==> config.mk <==
export PLATFORM = ihp-sg13g2
export DESIGN_NAME = uart_tx_cfg
export DESIGN_NICKNAME = d
export VERILOG_FILES = /design/src/rtl/uart_tx_cfg.sv
export SDC_FILE = /design/constraint.sdc
export NUM_CORES = 1
export LEC_CHECK = 0
export BUFFER_PORTS_ARGS = -buffer_cell sg13g2_buf_2
export CORE_ASPECT_RATIO = 0.75
export CORE_MARGIN = 22
export CORE_UTILIZATION = 45
export CTS_CLUSTER_DIAMETER = 60
export DETAILED_ROUTE_END_ITERATION = 8
export PLACE_DENSITY_LB_ADDON = 0.08
export SYNTH_ARGS = -nofsm -noshare
export SYNTH_HDL_FRONTEND = slang
export SYNTH_SLANG_ARGS = --single-unit
==> constraint.sdc <==
create_clock -name clk -period 4.1 [get_ports clk]
set_clock_uncertainty 0.15 [all_clocks]
set_input_delay 0.615 -clock clk [delete_from_list [all_inputs] [get_ports clk]]
set_output_delay 0.615 -clock clk [all_outputs]
set_load 0.005 [all_outputs]
==> src/rtl/uart_tx_cfg.sv <==
`default_nettype none
// ============================================================================
// Module   : uart_tx_cfg
// Purpose  : Runtime-configurable UART transmitter with a small input FIFO.
//            Programmable baud divisor, 5-8 data bits, optional parity and
//            1 or 2 stop bits. Queued frames are sent back-to-back with no
//            idle gap between them.
// Ports    : clk, rst_n          - clock, asynchronous active-low reset
//            cfg_div             - clocks per bit (0 and 1 both mean 1)
//            cfg_data_bits       - 0..3 -> 5..8 data bits
//            cfg_parity          - 00/11 none, 01 even, 10 odd
//            cfg_stop2           - 1 selects two stop bits
//            data_in_valid/ready - byte write handshake into the FIFO
//            data_in             - byte, LSB transmitted first
//            serial_out          - TX line, idles high
//            busy                - frame in progress or FIFO non-empty
//            fifo_count          - occupied FIFO entries
// Config   : define UART_TX_PARITY_EN to build the parity stage; without it
//            cfg_parity is ignored and frames carry no parity bit.
// Revision : 1.0 - initial release
// ============================================================================
module uart_tx_cfg #(
    parameter int CLOCK_FREQ = 125_000_000,
    parameter int BAUD_RATE  = 115_200,
    parameter int DIV_WIDTH  = 16,
    parameter int FIFO_DEPTH = 4
) (
    input  logic                        clk,
    input  logic                        rst_n,
    input  logic [DIV_WIDTH-1:0]        cfg_div,
    input  logic [1:0]                  cfg_data_bits,
    input  logic [1:0]                  cfg_parity,
    input  logic                        cfg_stop2,
    input  logic                        data_in_valid,
    output logic                        data_in_ready,
    input  logic [7:0]                  data_in,
    output logic                        serial_out,
    output logic                        busy,
    output logic [$clog2(FIFO_DEPTH):0] fifo_count
);

    localparam int c_AW = $clog2(FIFO_DEPTH);
    localparam int c_CW = c_AW + 1;

    localparam logic [c_CW-1:0]      c_FULL      = c_CW'(FIFO_DEPTH);
    localparam logic [c_CW-1:0]      c_CNT_ONE   = c_CW'(1);
    localparam logic [c_AW-1:0]      c_PTR_ONE   = c_AW'(1);
    localparam logic [DIV_WIDTH-1:0] c_DIV_ONE   = DIV_WIDTH'(1);
    localparam logic [DIV_WIDTH-1:0] c_RESET_DIV = DIV_WIDTH'(CLOCK_FREQ / BAUD_RATE);

    localparam logic [2:0] c_ST_IDLE   = 3'd0;
    localparam logic [2:0] c_ST_START  = 3'd1;
    localparam logic [2:0] c_ST_DATA   = 3'd2;
    localparam logic [2:0] c_ST_STOP   = 3'd3;
`ifdef UART_TX_PARITY_EN
    localparam logic [2:0] c_ST_PARITY = 3'd4;
`endif

    // ------------------------------------------------------------------
    // Input FIFO
    // ------------------------------------------------------------------
    logic [7:0]      r_mem [FIFO_DEPTH];
    logic [c_AW-1:0] r_wr_ptr;
    logic [c_AW-1:0] r_rd_ptr;
    logic [c_CW-1:0] r_count;
    logic            w_push;
    logic            w_pop;
    logic            w_fifo_nempty;
    logic [7:0]      w_head;

    // Ready depends only on occupancy, so a full FIFO refuses a push even
    // when the transmitter pops in the same cycle.
    assign data_in_ready = (r_count != c_FULL);
    assign w_push        = data_in_valid && data_in_ready;
    assign w_fifo_nempty = (r_count != '0);
    assign w_head        = r_mem[r_rd_ptr];
    assign fifo_count    = r_count;

    always_ff @(posedge clk) begin
        if (w_push) begin
            r_mem[r_wr_ptr] <= data_in;
        end
    end

    always_ff @(posedge clk or negedge rst_n) begin
        if (!rst_n) begin
            r_wr_ptr <= '0;
            r_rd_ptr <= '0;
            r_count  <= '0;
        end else begin
            if (w_push) begin
                r_wr_ptr <= r_wr_ptr + c_PTR_ONE;
            end
            if (w_pop) begin
                r_rd_ptr <= r_rd_ptr + c_PTR_ONE;
            end
            case ({w_push, w_pop})
                2'b10:   r_count <= r_count + c_CNT_ONE;
                2'b01:   r_count <= r_count - c_CNT_ONE;
                default: r_count <= r_count;
            endcase
        end
    end

    // ------------------------------------------------------------------
    // Transmit FSM
    // ------------------------------------------------------------------
    logic [2:0]           r_state;
    logic [DIV_WIDTH-1:0] r_baud_cnt;
    logic [DIV_WIDTH-1:0] r_div;
    logic [2:0]           r_bit_cnt;
    logic [2:0]           r_last_data;
    logic                 r_stop2;
    logic [7:0]           r_shift;
    logic                 r_tx;
    logic                 w_tx_next;
    logic                 w_bit_end;
    logic                 w_frame_end;
    logic [DIV_WIDTH-1:0] w_div_eff;

    assign w_div_eff   = (cfg_div <= c_DIV_ONE) ? c_DIV_ONE : cfg_div;
    assign w_bit_end   = (r_baud_cnt == (r_div - c_DIV_ONE));
    // r_bit_cnt counts stop bits while in STOP: last stop bit is index stop2.
    assign w_frame_end = (r_state == c_ST_STOP) && w_bit_end &&
                         (r_bit_cnt == {2'b00, r_stop2});
    // Pop from IDLE, or on the final clock of a frame so the next frame
    // starts without an idle cycle.
    assign w_pop       = w_fifo_nempty && ((r_state == c_ST_IDLE) || w_frame_end);

`ifdef UART_TX_PARITY_EN
    logic       r_par_en;
    logic       r_par_bit;
    logic [7:0] w_mask;
    logic       w_load_par;

    always_comb begin
        w_mask = 8'hFF;
        case (cfg_data_bits)
            2'd0:    w_mask = 8'h1F;
            2'd1:    w_mask = 8'h3F;
            2'd2:    w_mask = 8'h7F;
            default: w_mask = 8'hFF;
        endcase
    end

    // Parity is computed once at load time from the masked byte.
    assign w_load_par = (^(w_head & w_mask)) ^ (cfg_parity == 2'b10);

    always_ff @(posedge clk or negedge rst_n) begin
        if (!rst_n) begin
            r_par_en  <= 1'b0;
            r_par_bit <= 1'b0;
        end else if (w_pop) begin
            r_par_en  <= ^cfg_parity;
            r_par_bit <= w_load_par;
        end
    end
`else
    logic w_unused_parity;
    assign w_unused_parity = ^cfg_parity;
`endif

    always_ff @(posedge clk or negedge rst_n) begin
        if (!rst_n) begin
            r_state     <= c_ST_IDLE;
            r_baud_cnt  <= '0;
            r_div       <= c_RESET_DIV;
            r_bit_cnt   <= '0;
            r_last_data <= 3'd7;
            r_stop2     <= 1'b0;
            r_shift     <= '0;
        end else if (w_pop) begin
            // Frame configuration is frozen here for the whole frame.
            r_state     <= c_ST_START;
            r_baud_cnt  <= '0;
            r_bit_cnt   <= '0;
            r_div       <= w_div_eff;
            r_last_data <= {1'b0, cfg_data_bits} + 3'd4;
            r_stop2     <= cfg_stop2;
            r_shift     <= w_head;
        end else begin
            if (r_state != c_ST_IDLE) begin
                r_baud_cnt <= w_bit_end ? '0 : r_baud_cnt + c_DIV_ONE;
            end
            case (r_state)
                c_ST_START: begin
                    if (w_bit_end) begin
                        r_state <= c_ST_DATA;
                    end
                end
                c_ST_DATA: begin
                    if (w_bit_end) begin
                        r_shift <= {1'b0, r_shift[7:1]};
                        if (r_bit_cnt == r_last_data) begin
                            r_bit_cnt <= '0;
`ifdef UART_TX_PARITY_EN
                            r_state   <= r_par_en ? c_ST_PARITY : c_ST_STOP;
`else
                            r_state   <= c_ST_STOP;
`endif
                        end else begin
                            r_bit_cnt <= r_bit_cnt + 3'd1;
                        end
                    end
                end
`ifdef UART_TX_PARITY_EN
                c_ST_PARITY: begin
                    if (w_bit_end) begin
                        r_state <= c_ST_STOP;
                    end
                end
`endif
                c_ST_STOP: begin
                    if (w_bit_end) begin
                        if (r_bit_cnt == {2'b00, r_stop2}) begin
                            r_bit_cnt <= '0;
                            r_state   <= c_ST_IDLE;
                        end else begin
                            r_bit_cnt <= r_bit_cnt + 3'd1;
                        end
                    end
                end
                c_ST_IDLE: begin
                    r_state <= c_ST_IDLE;
                end
                default: begin
                    r_state <= c_ST_IDLE;
                end
            endcase
        end
    end

    always_comb begin
        w_tx_next = 1'b1;
        case (r_state)
            c_ST_START:  w_tx_next = 1'b0;
            c_ST_DATA:   w_tx_next = r_shift[0];
`ifdef UART_TX_PARITY_EN
            c_ST_PARITY: w_tx_next = r_par_bit;
`endif
            default:     w_tx_next = 1'b1;
        endcase
    end

    // Registered line driver: glitch-free pin, and the async reset forces
    // the line high immediately.
    always_ff @(posedge clk or negedge rst_n) begin
        if (!rst_n) begin
            r_tx <= 1'b1;
        end else begin
            r_tx <= w_tx_next;
        end
    end

    assign serial_out = r_tx;
    assign busy       = (r_state != c_ST_IDLE) || w_fifo_nempty;

endmodule
`default_nettype wire

* After elaboration in Yosys (flattened, before gate mapping)
Memory sizes are Yosys's and may differ from the RTL's.
Index checks and enable logic that the tools add are counted.
** Storage, ports and cells
- Register bits :: 58
- Input port bits :: 32
- Memories :: 1
- RAM bits :: 32
** Operators by class
- Eq/ne operators :: 14
- Multiplexer cells :: 24
- Order comparisons :: 1
- Reductions and logical operators :: 17
- Add/subtract/negate cells :: 8
** Memories
- r_mem :: depth 4, width 8, read ports 1, clocked after memory_dff 0, wr ports 1, line 62 : logic [7:0] r_mem [FIFO_DEPTH];
** Operator list (number)
- $mux W16 :: 4
- $mux W3 :: 11
- $mux W8 :: 3
- $add A16 B1 Y16 const B :: 1
- $eq A16 B16 Y1 :: 1
- $le A16 B1 Y1 const B :: 1
- $sub A16 B1 Y16 const B :: 1
- $ne A3 B3 Y1 const B :: 5
- $pmux W3 S2 :: 2
- $pmux W3 S3 :: 1
- $reduce_bool A3 Y1 :: 3
- $reduce_bool A2 Y1 :: 4
- $add A3 B1 Y3 const B :: 2
- $eq A3 B2 Y1 const B :: 2
- $reduce_and A5 Y1 :: 1
- $add A2 B1 Y2 const B :: 2
- $logic_and A1 B1 Y1 :: 4
- $add A2 B3 Y3 const B :: 1
- $eq A3 B1 Y1 :: 1
- $eq A3 B1 Y1 const B :: 1
- $eq A3 B3 Y1 :: 1
- $logic_not A3 Y1 :: 1
- $ne A3 B2 Y1 const B :: 1
- $reduce_and A3 Y1 :: 1
- 7 further kinds :: 9

* Longest topological paths before layout
Gate-level depths: netlist of run 1.
- Word-level depth :: 8
- Depth in mapped cells :: 12

* Worst setup path after synthesis of run 1
OpenSTA, ideal clock, no wires.
- Path type :: register to register
- From :: register r_div[1]
- To :: register r_shift[4]
- Data required time :: 3.828 ns
- Clock period less this slack :: 2.150 ns
- Buffers on the path :: 2
- Setup time :: 0.122 ns
- Path slack :: 1.950 ns
- Cell stages (with the launch flop) :: 12
- Arrival :: 1.879 ns
- Path through :: dfrbpq_1 > nand2b_2 > nor4_2 > nor2b_1 > mux2_1 > or4_1 > nor4_1 > or2_1 > buf_2 > buf_8 > mux2_1 > mux2_1
** Between the ends
- Cells in the longest elaborated chain, start to end :: 8
- Elaborated cells between the ends (all ways) :: 10
- Those cells by class :: add/sub: 1; eq/ne: 1; mux: 1; reduce/logical: 7
** RTL lines
- from (decl) :: line 110 : logic [DIV_WIDTH-1:0] r_div;
- from (signal assigned) :: line 167 : r_div <= c_RESET_DIV;
- from (signal assigned) :: line 177 : r_div <= w_div_eff;
- $sub A16 B1 Y16 (*) :: line 122 : assign w_bit_end = (r_baud_cnt == (r_div - c_DIV_ONE));
- $eq A16 B16 Y1 (*) :: line 122
- $logic_and A1 B1 Y1 (2 in a row) :: line 124 : assign w_frame_end = (r_state == c_ST_STOP) && w_bit_end &&
- $logic_or A1 B1 Y1 :: line 128 : assign w_pop = w_fifo_nempty && ((r_state == c_ST_IDLE) || w_frame_end);
- $logic_and A1 B1 Y1 :: line 128
- $reduce_bool A2 Y1 (no source line)
- $reduce_and A2 Y1 (no source line)
- to (signal assigned) :: line 180 : r_shift <= w_head;
- to (signal assigned) :: line 193 : r_shift <= {1'b0, r_shift[7:1]};
- to (decl) :: line 114 : logic [7:0] r_shift;
Mark *: on every way between the ends. The rest lies on a longest branch, timed or not.
A chain may end at the register's enable or synchronous reset.

* Worst setup path after layout of run 1
- From :: register r_div[1]
- To :: register r_div[1]
** Between the ends
- Cells in the longest elaborated chain, start to end :: 6
** RTL lines (line)
- $sub A16 B1 Y16 :: 122
- $eq A16 B16 Y1 :: 122
- $logic_and A1 B1 Y1 (2 in a row) :: 124
- $logic_or A1 B1 Y1 :: 128
- $logic_and A1 B1 Y1 :: 128
Every way passes these cells.

==> reports/summary.log, run 1 <==
qor: timing.timing.final.max_slew_violations 0
qor: cts.cts_post_setup_buffers_inserted 0
qor: worst_setup_path.critical_path_required 4130 ps
qor: place.globalplace.congestion 0.470
qor: synth.synth_area_leaders sg13g2_dfrbpq_1, sg13g2_mux2_1, sg13g2_mux4_1, sg13g2_xnor2_1, sg13g2_xor2_1
qor: floorplanning.initial_core_util 45.5%
qor: global_route.global_route.usage.total 5.74%
qor: synth.synth-seq-area-share 51.5%
qor: timing.unrepaired_setup_endpoints_after_global_routing no
qor: worst_setup_path.crit_path_max_incr_delay 390 ps
qor: synth.post_synth.cell_area_avg 19.8 um2
qor: route.totalWireLength 13.2 mm
qor: timing.fanout_violations 1
qor: finish.antennaDiodeCount 0
qor: timing.worst_pin_slew 877 ps
qor: floorplanning.dieArea 32700 um2
qor: synth.postSynthRegisterBits 88
qor: worst_setup_path.critPathTopFamily simple AND/OR/NAND/NOR gates
qor: cts.cts_hold_buffers 0
qor: cts.cts_repair_resize_count 0
qor: synth.count_of_synthesis_stage_warnings_from_yosys 1
qor: synth.post-synth-top-area-cell sg13g2_dfrbpq_1
qor: finish.layout_cell_share_with_drive_strength_beyond_1 11.9%
qor: synth.synth_area 8370 um2
qor: cts.cts.clk_slew.worst_paths 30 ps
qor: route.vias_after_detailed_routing 3106
qor: route.drt_pre_antenna_iters 4
qor: power.power.static_leakage 615 nW
qor: worst_setup_path.worst-endpoint-arrival 2800 ps
qor: synth.synth-main-ff-cell sg13g2_dfrbpq_1
qor: worst_hold_path.class_of_the_tightest_hold_or_removal_check flip-flop to flip-flop
qor: worst_setup_path.worstRegToRegCells 10
qor: synth.yosysUniqueCellTypes 37
qor: power.report.power.total 3.19 mW
qor: place.placedInstanceArea 8790 um2
qor: finish.finalNonFillerCells 505
qor: cts.cts_sinks 88
qor: cts.clockRootBuffer sg13g2_buf_8
qor: place.dp_hpwl 9.96 mm
qor: cts.htreeDepth 4
qor: finish.design.final.nets 531
qor: worst_hold_path.hold-path-cell-count 2
qor: floorplanning.die_height 162 um
qor: worst_setup_path.timing.setup.critical_path_class flip-flop to flip-flop
qor: global_route.grt_start_max_net_pins 17
qor: worst_setup_path.crit_path_end_kind flip-flop
qor: route.per_cell_routed_wire_length 26.1 um
qor: cts.clk-insertion-delay-late 300 ps
qor: place.dp.cells 480
qor: worst_setup_path.crit_chain nand2b_2, nor4_2, nor2b_1, mux2_1, or4_1, nor4_1, or2_1, buf_1, buf_1, mux2_2
qor: outcome.violations fanout limit
qor: finish.syn_to_final_growth 14.4%
qor: synth.netlist.area_leader.share 51.5%
qor: global_route.first_global_vias 3450
qor: finish.fill_cell_total_of_the_finished_layout 987
qor: place.port_buffers 35
qor: worst_setup_path.critical-path-slowest-cell sg13g2_nor4_2
qor: finish.layout.cell_area.non_filler 9580 um2
qor: global_route.number_of_antenna_violations_at_the_first_check_in_global_routing 0
qor: cts.clock_tree.buffer_depth 2
qor: power.peak_supply_drop 5.51 mV
qor: floorplanning.core-area 18400 um2
qor: synth.syn_inst 423
qor: global_route.first_pass_grt_wire_length 21.1 mm
qor: route.drt.antenna.violating_nets 0
qor: floorplanning.tapcell.inserted 0
qor: power.power_density_of_the_placed_cells 333 nW/um2
qor: worst_setup_path.critical_path.startpoint_type flip-flop
qor: worst_setup_path.worstPathMaxFanout 8
qor: route.drt_iter0_markers 121
qor: timing.max-slew-margin-rel 65.0%
qor: worst_setup_path.crit_top_cell sg13g2_buf_1
qor: outcome.outcome finished with violations
qor: floorplanning.ios 38
qor: timing.final.setup.tns 0 ps
qor: timing.final.min_clock_period 2770 ps
qor: route.via_density_per_instance 6.15
qor: flow_run.maxCapViolCount 0
qor: worst_setup_path.cp.depth 10
qor: timing.finalHoldViolCount 0
qor: timing.timing.fmax 361 MHz
qor: cts.cts_buffers 17
qor: timing.post-route-period-util 67.7%
qor: cts.tritoncts done
qor: worst_setup_path.buffers_and_inverters_on_the_worst_path 2
qor: route.final_routed_drc_violation_total 0
qor: timing.finalSetupViolations 0
qor: floorplanning.fp.dieW 202 um
qor: global_route.grt_remaining_overflow 0
qor: floorplanning.num_rows 31
## synthesized netlist by cell type (5+ instances only)
library cell     instances
sg13g2_nor4_1           10
sg13g2_buf_1            19
sg13g2_nor2b_1          14
sg13g2_nor3_1           16
sg13g2_nand2b_1          7
sg13g2_a21oi_1           6
sg13g2_mux4_1            8
sg13g2_nor2_1           24
sg13g2_nand3_1          15
sg13g2_mux2_1           67
sg13g2_nand4_1           5
sg13g2_xor2_1           15
sg13g2_dfrbpq_1         88
sg13g2_o21ai_1          22
sg13g2_xnor2_1          16
sg13g2_nand2_1          26
sg13g2_and2_1            7
sg13g2_buf_2             5
sg13g2_a21o_1            5
sg13g2_inv_1            17
## sequential cells by signal (all words and copies together), names as in the netlist, 3 cells and up
register and cells:
r_mem 32, r_baud_cnt 16, r_shift 8, r_div 16, r_bit_cnt 3, fifo_count 3
## worst paths after layout
| check | start | endpoint | slack [ps] |
|---|---|---|---|
| max in group asynchronous | rst_n | r_div[0]$_DFFE_PN1P_ | 2650 |
| worst min-delay path | r_last_data[0]$_DFFE_PN1P_ | r_last_data[0]$_DFFE_PN1P_ | 150 |
| min in group asynchronous | rst_n | r_baud_cnt[10]$_DFFE_PN0P_ | 380 |
| worst min register to register | r_last_data[0]$_DFFE_PN1P_ | r_last_data[0]$_DFFE_PN1P_ | 150 |
| worst max-delay path | r_div[1]$_DFFE_PN0P_ | r_div[1]$_DFFE_PN0P_ | 1330 |
| worst max register to register | r_div[1]$_DFFE_PN0P_ | r_div[1]$_DFFE_PN0P_ | 1330 |
## per-layer routing
metal	wire length (um)	vias to the layer above	global-route usage, %
Metal1	-	1678	-
Metal2	6460	1405	12.6
Metal3	6590	23	10.5
Metal4	105	0	0
Metal5	0	-	0
## per-stage QoR
step                      utilization (%)  hold WS (ps)  setup slack [ps]
after detailed placement             47.8           141              1320
final                                52.1           145              1330
after CTS                            52.1           149              1310
after global routing                 52.1           170              1110
after global placement               47.8           136              1370
after floorplan                         -           122              1950
## power by group
part,internal [mW],total [mW],switching [mW]
clock,0.589,0.861,0.271
sequential,1.57,1.73,0.164
combinational,0.369,0.596,0.227
total,2.52,3.19,0.662
## worst min-delay path, cell delays in order, from the launching register on
cell,delay (ps)
sg13g2_dfrbpq_1,180
sg13g2_nand2_1,40
sg13g2_o21ai_1,40
## cell type report
cell class,count,area [um2],area share (%)
inverters,17,92.5,0.966
repair buffers,54,455,4.75
clock buffers,17,749,7.82
clock inverters,8,43.5,0.455
tie cells,32,232,2.42
flip-flops and latches,88,4310,45.0
multi-input cells,289,3690,38.6
## cell usage in the layout, fill, tap and decap left out, drive strengths merged
cell	instances
tiehi	32
inv	25
buf	71
a221oi	4
nand2	28
nand2b	8
and2	8
xor2	15
or4	1
or2	4
nor2	24
nor2b	14
a21oi	6
xnor2	16
dfrbpq	88
mux2	68
nand3b	2
nor4	11
nor3	17
and3	1
and4	4
a21o	5
mux4	8
nand3	15
nand4	5
o21ai	22
a22oi	3
## logic make-up (layout without fill, tap and decap cells)
kind of cell	after synthesis	in the layout	synth area share (%)
multiplexers	76	76	18.4
buffers and inverters	45	96	4.31
AND/OR/NAND/NOR	142	142	15.5
XOR/XNOR	31	31	5.37
flip-flops	88	88	51.5
other	1	32	0.0867
AO/OA/AOI/OAI	40	40	4.87
No activity file was read; power rests on OpenSTA's default activity.
==> run 2, diff against run 1 <==
- clock period: 4.1 -> 2.3 ns (I/O delays scaled with it)
==> reports/summary.log, run 2 (same netlist as run 1, synthesis figures left out) <==
qor: cts.cts_hold_buffers 0
qor: timing.max-slew-margin-rel 88.5%
qor: global_route.first_pass_grt_wire_length 22.1 mm
qor: finish.antennaDiodeCount 0
qor: cts.clockRootBuffer sg13g2_buf_8
qor: route.final_routed_drc_violation_total 0
qor: route.drt_iter0_markers 116
qor: global_route.global_route.usage.total 6.06%
qor: cts.clock_tree.buffer_depth 2
qor: worst_setup_path.critical_path_required 2330 ps
qor: floorplanning.dieArea 32700 um2
qor: timing.final.setup.tns 0 ps
qor: finish.final_cell_mix sg13g2_dfrbpq_1, sg13g2_mux2_1, sg13g2_buf_2
qor: worst_setup_path.critical_path.startpoint_type flip-flop
qor: power.cell_int_power 4.51 mW
qor: route.vias_after_detailed_routing 3108
qor: worst_setup_path.buffers_and_inverters_on_the_worst_path 3
qor: floorplanning.die_height 162 um
qor: finish.syn_to_final_growth 16.5%
qor: power.power_frac_comb 19.3%
qor: place.globalplace.congestion 0.473
qor: power.p_switching 1.20 mW
qor: cts.cts_buffers 17
qor: timing.post-route-period-util 92.6%
qor: timing.fanout_violations 1
qor: cts.cts_sinks 88
qor: outcome.outcome finished with violations
qor: finish.number_of_flip_flops_under_the_largest_register_name 32
qor: power.power.static_leakage 600 nW
qor: timing.final.min_clock_period 2130 ps
qor: worst_setup_path.crit_path_max_incr_delay 240 ps
qor: floorplanning.fp.dieW 202 um
qor: finish.largest_register r_mem
qor: power.peak_supply_drop 19.3 mV
qor: worst_setup_path.timing.setup.critical_path_class flip-flop to flip-flop
qor: route.drt.antenna.violating_nets 0
qor: timing.timing.fmax 470 MHz
qor: place.dp_hpwl 10.5 mm
qor: floorplanning.num_rows 31
qor: floorplanning.core-area 18400 um2
qor: floorplanning.tapcell.inserted 0
qor: timing.final_critical_path_setup_slack 170 ps
qor: timing.worst_pin_slew 289 ps
qor: timing.timing.final.max_slew_violations 0
qor: route.via_density_per_instance 5.94
qor: worst_setup_path.worst-endpoint-arrival 2160 ps
qor: timing.finalHoldViolCount 0
qor: place.dp.cells 496
qor: place.port_buffers 35
qor: global_route.grt_start_max_net_pins 17
qor: route.per_cell_routed_wire_length 26.2 um
qor: cts.htreeDepth 4
qor: global_route.grt_remaining_overflow 0
qor: flow_run.maxCapViolCount 0
qor: floorplanning.ios 38
qor: worst_setup_path.worstPathMaxFanout 4
qor: power.power_density_of_the_placed_cells 585 nW/um2
qor: global_route.first_global_vias 3467
qor: floorplanning.initial_core_util 45.5%
qor: worst_setup_path.crit_path_end_kind flip-flop
qor: power.clkPwrFrac 26.9%
qor: route.drt_pre_antenna_iters 4
qor: finish.finalNonFillerCells 523
qor: cts.tritoncts done
qor: cts.clk-insertion-delay-late 300 ps
qor: worst_setup_path.crit_chain nand3b_1, nor4_2, buf_1, nor2b_1, mux2_1, or4_1, nor4_2, or2_2, buf_1, buf_2, mux2_1
qor: worst_setup_path.critical-path-slowest-cell sg13g2_or4_1
qor: power.pwr-share-seq 53.8%
qor: place.dpl_worst_slack 17.3 ps
qor: finish.layout.cells.most_common sg13g2_dfrbpq_1
qor: global_route.number_of_antenna_violations_at_the_first_check_in_global_routing 0
qor: worst_setup_path.critPathTopFamily simple AND/OR/NAND/NOR gates
qor: timing.finalSetupViolations 0
qor: finish.layout_cell_share_with_drive_strength_beyond_1 13.6%
qor: worst_hold_path.class_of_the_tightest_hold_or_removal_check input pin to flip-flop
qor: finish.layout_top_registers r_mem (32), r_baud_cnt (16), r_div (16)
qor: power.switching_fraction 21.0%
qor: cts.cts.clk_slew.worst_paths 30 ps
qor: outcome.violations fanout limit
qor: route.totalWireLength 13.7 mm
qor: finish.design.final.nets 549
qor: finish.postLayoutCoreUtil 53.1%
run 2: per-layer routing:
| metal | GRT usage, % | vias to the layer above | wire length (um) |
|---|---|---|---|
| Metal4 | 0 | 0 | 42 |
| Metal3 | 10.7 | 12 | 6720 |
| Metal2 | 13.8 | 1382 | 6960 |
| Metal1 | - | 1714 | - |
| Metal5 | 0 | - | 0 |
run 2: layout make-up:
cell class	instances	area [um2]
flip-flops and latches	88	4310
inverters	17	92.5
repair buffers	72	622
multi-input cells	289	3710
clock inverters	8	43.5
clock buffers	17	749
fillers	1015	8630
tie cells	32	232
run 2: what timing repair did:
item,4_1_cts,5_1_grt
pin swaps,0,2
endpoints found under the setup margin,9,28
gates cloned,0,0
resized for setup,1,6
setup buffers,0,2
run 2: worst paths after layout:
| check | cells past startpoint | slack (ps) | endpoint | start |
|---|---|---|---|---|
| worst max-delay path | 11 | 170 | r_div[15]$_DFFE_PN0P_ | r_div[4]$_DFFE_PN1P_ |
| worst min-delay path | 2 | 40 | r_last_data[0]$_DFFE_PN1P_ | cfg_data_bits[0] |
| worst max register to register | 11 | 170 | r_div[15]$_DFFE_PN0P_ | r_div[4]$_DFFE_PN1P_ |
| worst min register to register | 2 | 140 | r_last_data[0]$_DFFE_PN1P_ | r_last_data[0]$_DFFE_PN1P_ |
| max in group asynchronous | 3 | 1330 | r_baud_cnt[4]$_DFFE_PN0P_ | rst_n |
| min in group asynchronous | 1 | 130 | r_div[11]$_DFFE_PN0P_ | rst_n |
run 2: worst register-to-register path, stage by stage, from the launching register on:
cell and delay, ps:
sg13g2_dfrbpq_1 210, sg13g2_nand3b_1 150, sg13g2_nor4_2 150, sg13g2_buf_1 110, sg13g2_nor2b_1 110, sg13g2_mux2_1 180, sg13g2_or4_1 240, sg13g2_nor4_2 180
sg13g2_or2_2 160, sg13g2_buf_1 110, sg13g2_buf_2 110, sg13g2_mux2_1 170
run 2: power groups by stage:
stage | clock network, mW | registers [mW] | logic [mW]
6_report | 1.54 | 3.07 | 1.10
2_1_floorplan | 0 | 2.96 | 0.940
4_1_cts | 1.57 | 3.08 | 1.11
3_3_place_gp | 0 | 3.08 | 1.07
5_1_grt | 1.63 | 3.13 | 1.22
3_5_place_dp | 0 | 3.10 | 1.10
run 2: stage by stage:
stage / power (mW) / instance area [um2] / hold slack [ps]
floorplan: 3.90 / 8600 / 122
global placement: 4.16 / 8930 / 136
detailed placement: 4.20 / 8930 / 139
CTS: 5.76 / 9720 / 27.6
global route: 5.98 / 9760 / 6.31
finish: 5.71 / 9760 / 35.9
==> run 3, diff against run 2 <==
--- a/config.mk
+++ b/config.mk
@@ -7,3 +7,2 @@
 export LEC_CHECK = 0
-export BUFFER_PORTS_ARGS = -buffer_cell sg13g2_buf_2
 export CORE_ASPECT_RATIO = 0.75
@@ -13,2 +12,3 @@
 export DETAILED_ROUTE_END_ITERATION = 8
+export DONT_BUFFER_PORTS = 1
 export PLACE_DENSITY_LB_ADDON = 0.08
--- a/constraint.sdc
+++ b/constraint.sdc
@@ -4,2 +4,2 @@
 set_output_delay 0.345 -clock clk [all_outputs]
-set_load 0.005 [all_outputs]
+set_load 0.1 [all_outputs]
==> reports/summary.log, run 3 (same netlist as run 1, synthesis figures left out) <==
qor: finish.largest_register r_mem
qor: floorplanning.fp.dieW 202 um
qor: power.power.static_leakage 618 nW
qor: route.wl_metal3 6.46 mm
qor: worst_setup_path.worstRegToRegCells 11
qor: finish.layout_cell_share_with_drive_strength_beyond_1 6.98%
qor: global_route.first_pass_grt_wire_length 21.2 mm
qor: worst_setup_path.worstPathMaxFanout 7
qor: finish.final_cell_mix sg13g2_dfrbpq_1, sg13g2_mux2_1, sg13g2_tiehi
qor: outcome.outcome finished with violations
qor: floorplanning.dieArea 32700 um2
qor: finish.layout.cells.most_common sg13g2_dfrbpq_1
qor: route.route.top_layer_used Metal4
qor: cts.clk-insertion-delay-late 290 ps
qor: timing.finalSetupViolations 0
qor: cts.cts_sinks 88
qor: floorplanning.ios 38
qor: worst_setup_path.worstReg2RegEnd fifo_count[1]$_DFFE_PN0P_
qor: floorplanning.core-area 18400 um2
qor: global_route.grt_start_max_net_pins 57
qor: worst_setup_path.timing.setup.critical_path_class flip-flop to flip-flop
qor: floorplanning.num_rows 31
qor: cts.clock_tree.buffer_depth 2
qor: worst_setup_path.critPathTopFamily simple AND/OR/NAND/NOR gates
qor: flow_run.maxCapViolCount 0
qor: outcome.violations fanout limit
qor: place.port_buffers 0
qor: route.drt.antenna.violating_nets 0
qor: route.drt_iter0_markers 108
qor: power.peak_supply_drop 5.51 mV
qor: floorplanning.die_height 162 um
qor: place.globalplace.congestion 0.477
qor: timing.post-route-period-util 91.5%
qor: route.final_routed_drc_violation_total 0
qor: timing.timing.fmax 475 MHz
qor: finish.design.final.nets 513
qor: worst_setup_path.critical_path.startpoint_type flip-flop
qor: worst_setup_path.critical_path_required 2300 ps
qor: cts.clockRootBuffer sg13g2_buf_8
qor: timing.final.setup.tns 0 ps
qor: global_route.number_of_antenna_violations_at_the_first_check_in_global_routing 0
qor: worst_setup_path.crit_path_max_incr_delay 270 ps
qor: cts.cts.clk_slew.worst_paths 30 ps
qor: timing.fanout_violations 1
qor: worst_setup_path.crit_path_end_kind flip-flop
qor: cts.htreeDepth 4
qor: global_route.first_global_vias 3271
qor: route.vias_after_detailed_routing 2983
qor: global_route.grt_remaining_overflow 0
qor: timing.max-slew-margin-rel 75.5%
qor: timing.worst_pin_slew 613 ps
qor: timing.timing.final.max_slew_violations 0
qor: worst_setup_path.worst_setup_path_startpoint r_div[1]$_DFFE_PN0P_
qor: route.via_density_per_instance 6.13
qor: route.metal4_length 139 um
qor: finish.antennaDiodeCount 0
qor: global_route.global_route.usage.total 5.78%
qor: cts.cts_buffers 17
qor: route.metal2Wirelength 6.57 mm
qor: finish.syn_to_final_growth 13.7%
qor: finish.layout_top_registers r_mem (32), r_baud_cnt (16), r_div (16)
qor: timing.unrepaired_setup_endpoints_after_global_routing no
qor: worst_setup_path.buffers_and_inverters_on_the_worst_path 2
qor: worst_setup_path.critical-path-slowest-cell sg13g2_or4_1
qor: finish.fill_cell_total_of_the_finished_layout 991
qor: finish.layout.cell_area.non_filler 9520 um2
qor: floorplanning.tapcell.inserted 0
qor: worst_hold_path.class_of_the_tightest_hold_or_removal_check input pin to asynchronous set/reset pin
qor: floorplanning.initial_core_util 45.5%
qor: finish.number_of_flip_flops_under_the_largest_register_name 32
qor: route.drt_pre_antenna_iters 4
qor: worst_setup_path.crit_chain nand2b_2, nor4_2, buf_2, nand2_2, mux2_1, or4_1, nor3_2, buf_1, a21o_1, a221oi_1, nor4_1
qor: worst_setup_path.reg2reg_setup_slack 200 ps
qor: power.report.power.total 5.77 mW
qor: power.power_density_of_the_placed_cells 606 nW/um2
qor: worst_setup_path.source_of_the_worst_register_to_register_timing_path r_div[1]$_DFFE_PN0P_
qor: place.placedInstanceArea 8580 um2
qor: route.per_cell_routed_wire_length 27.0 um
qor: place.dp_hpwl 9.71 mm
qor: cts.tritoncts done
qor: timing.finalHoldViolCount 0
qor: route.totalWireLength 13.2 mm
qor: worst_setup_path.worst-endpoint-arrival 2110 ps
qor: timing.final.min_clock_period 2100 ps
-- run 3: cell types whose count changed in the layout (fill, tap and decap cells not counted) --
cell | before | now
sg13g2_buf_2 | 42 | 4
sg13g2_dlygate4sd3_1 | 0 | 8
sg13g2_buf_8 | 2 | 3
sg13g2_buf_1 | 28 | 21
-- run 3: how the worst max path moves through the flow --
| stage | to | depth (start not counted) |
|---|---|---|
| finish | fifo_count[1]$_DFFE_PN0P_ | 11 |
| global route | r_baud_cnt[15]$_DFFE_PN0P_ | 9 |
| CTS | r_shift[1]$_DFFE_PN0P_ | 11 |
| detailed placement | r_shift[1]$_DFFE_PN0P_ | 11 |
| global placement | r_shift[1]$_DFFE_PN0P_ | 11 |
| floorplan | r_mem[3][0]$_DFFE_PP_ | 7 |
-- run 3: per-layer routing --
| metal | global-route usage, % | up-vias |
|---|---|---|
| Metal2 | 12.8 | 1312 |
| Metal1 | - | 1641 |
| Metal5 | 0 | - |
| Metal3 | 10.5 | 30 |
| Metal4 | 0 | 0 |
-- run 3: cell type report --
cell class	count	area [um2]	area share, %
clock inverters	8	43.5	0.458
inverters	17	92.5	0.972
multi-input cells	289	3710	39.0
clock buffers	17	749	7.87
tie cells	32	232	2.44
repair buffers	36	381	4.00
flip-flops and latches	88	4310	45.3
-- run 3: power breakdown --
part           internal, mW  switching [mW]
registers              2.79           0.264
clock network          1.05           0.481
logic                 0.655           0.527
-- run 3: worst reg2reg max path: stages, from the launching register on --
cell	delay, ps
sg13g2_dfrbpq_1	170
sg13g2_nand2b_2	130
sg13g2_nor4_2	200
sg13g2_buf_2	170
sg13g2_nand2_2	50
sg13g2_mux2_1	120
sg13g2_or4_1	270
sg13g2_nor3_2	160
sg13g2_buf_1	190
sg13g2_a21o_1	140
sg13g2_a221oi_1	80
sg13g2_nor4_1	150
-- run 3: timing repair --
action | 4_1_cts | 5_1_grt
setup endpoints to repair | 0 | 13
gates resized for setup | 0 | 2
hold buffers | 7 | 1
setup buffers | 0 | 0
endpoints found under the hold margin | 7 | 1
-- run 3: per-stage QoR --
step	std cells	hold slack, ps	setup slack [ps]	utilization [%]
finish	487	3.73	196	51.7
CTS	486	6.92	76.3	51.6
global route	487	2.59	27.6	51.7
detailed placement	454	139	94.3	46.7
global placement	454	136	121	46.7
floorplan	454	122	112	-
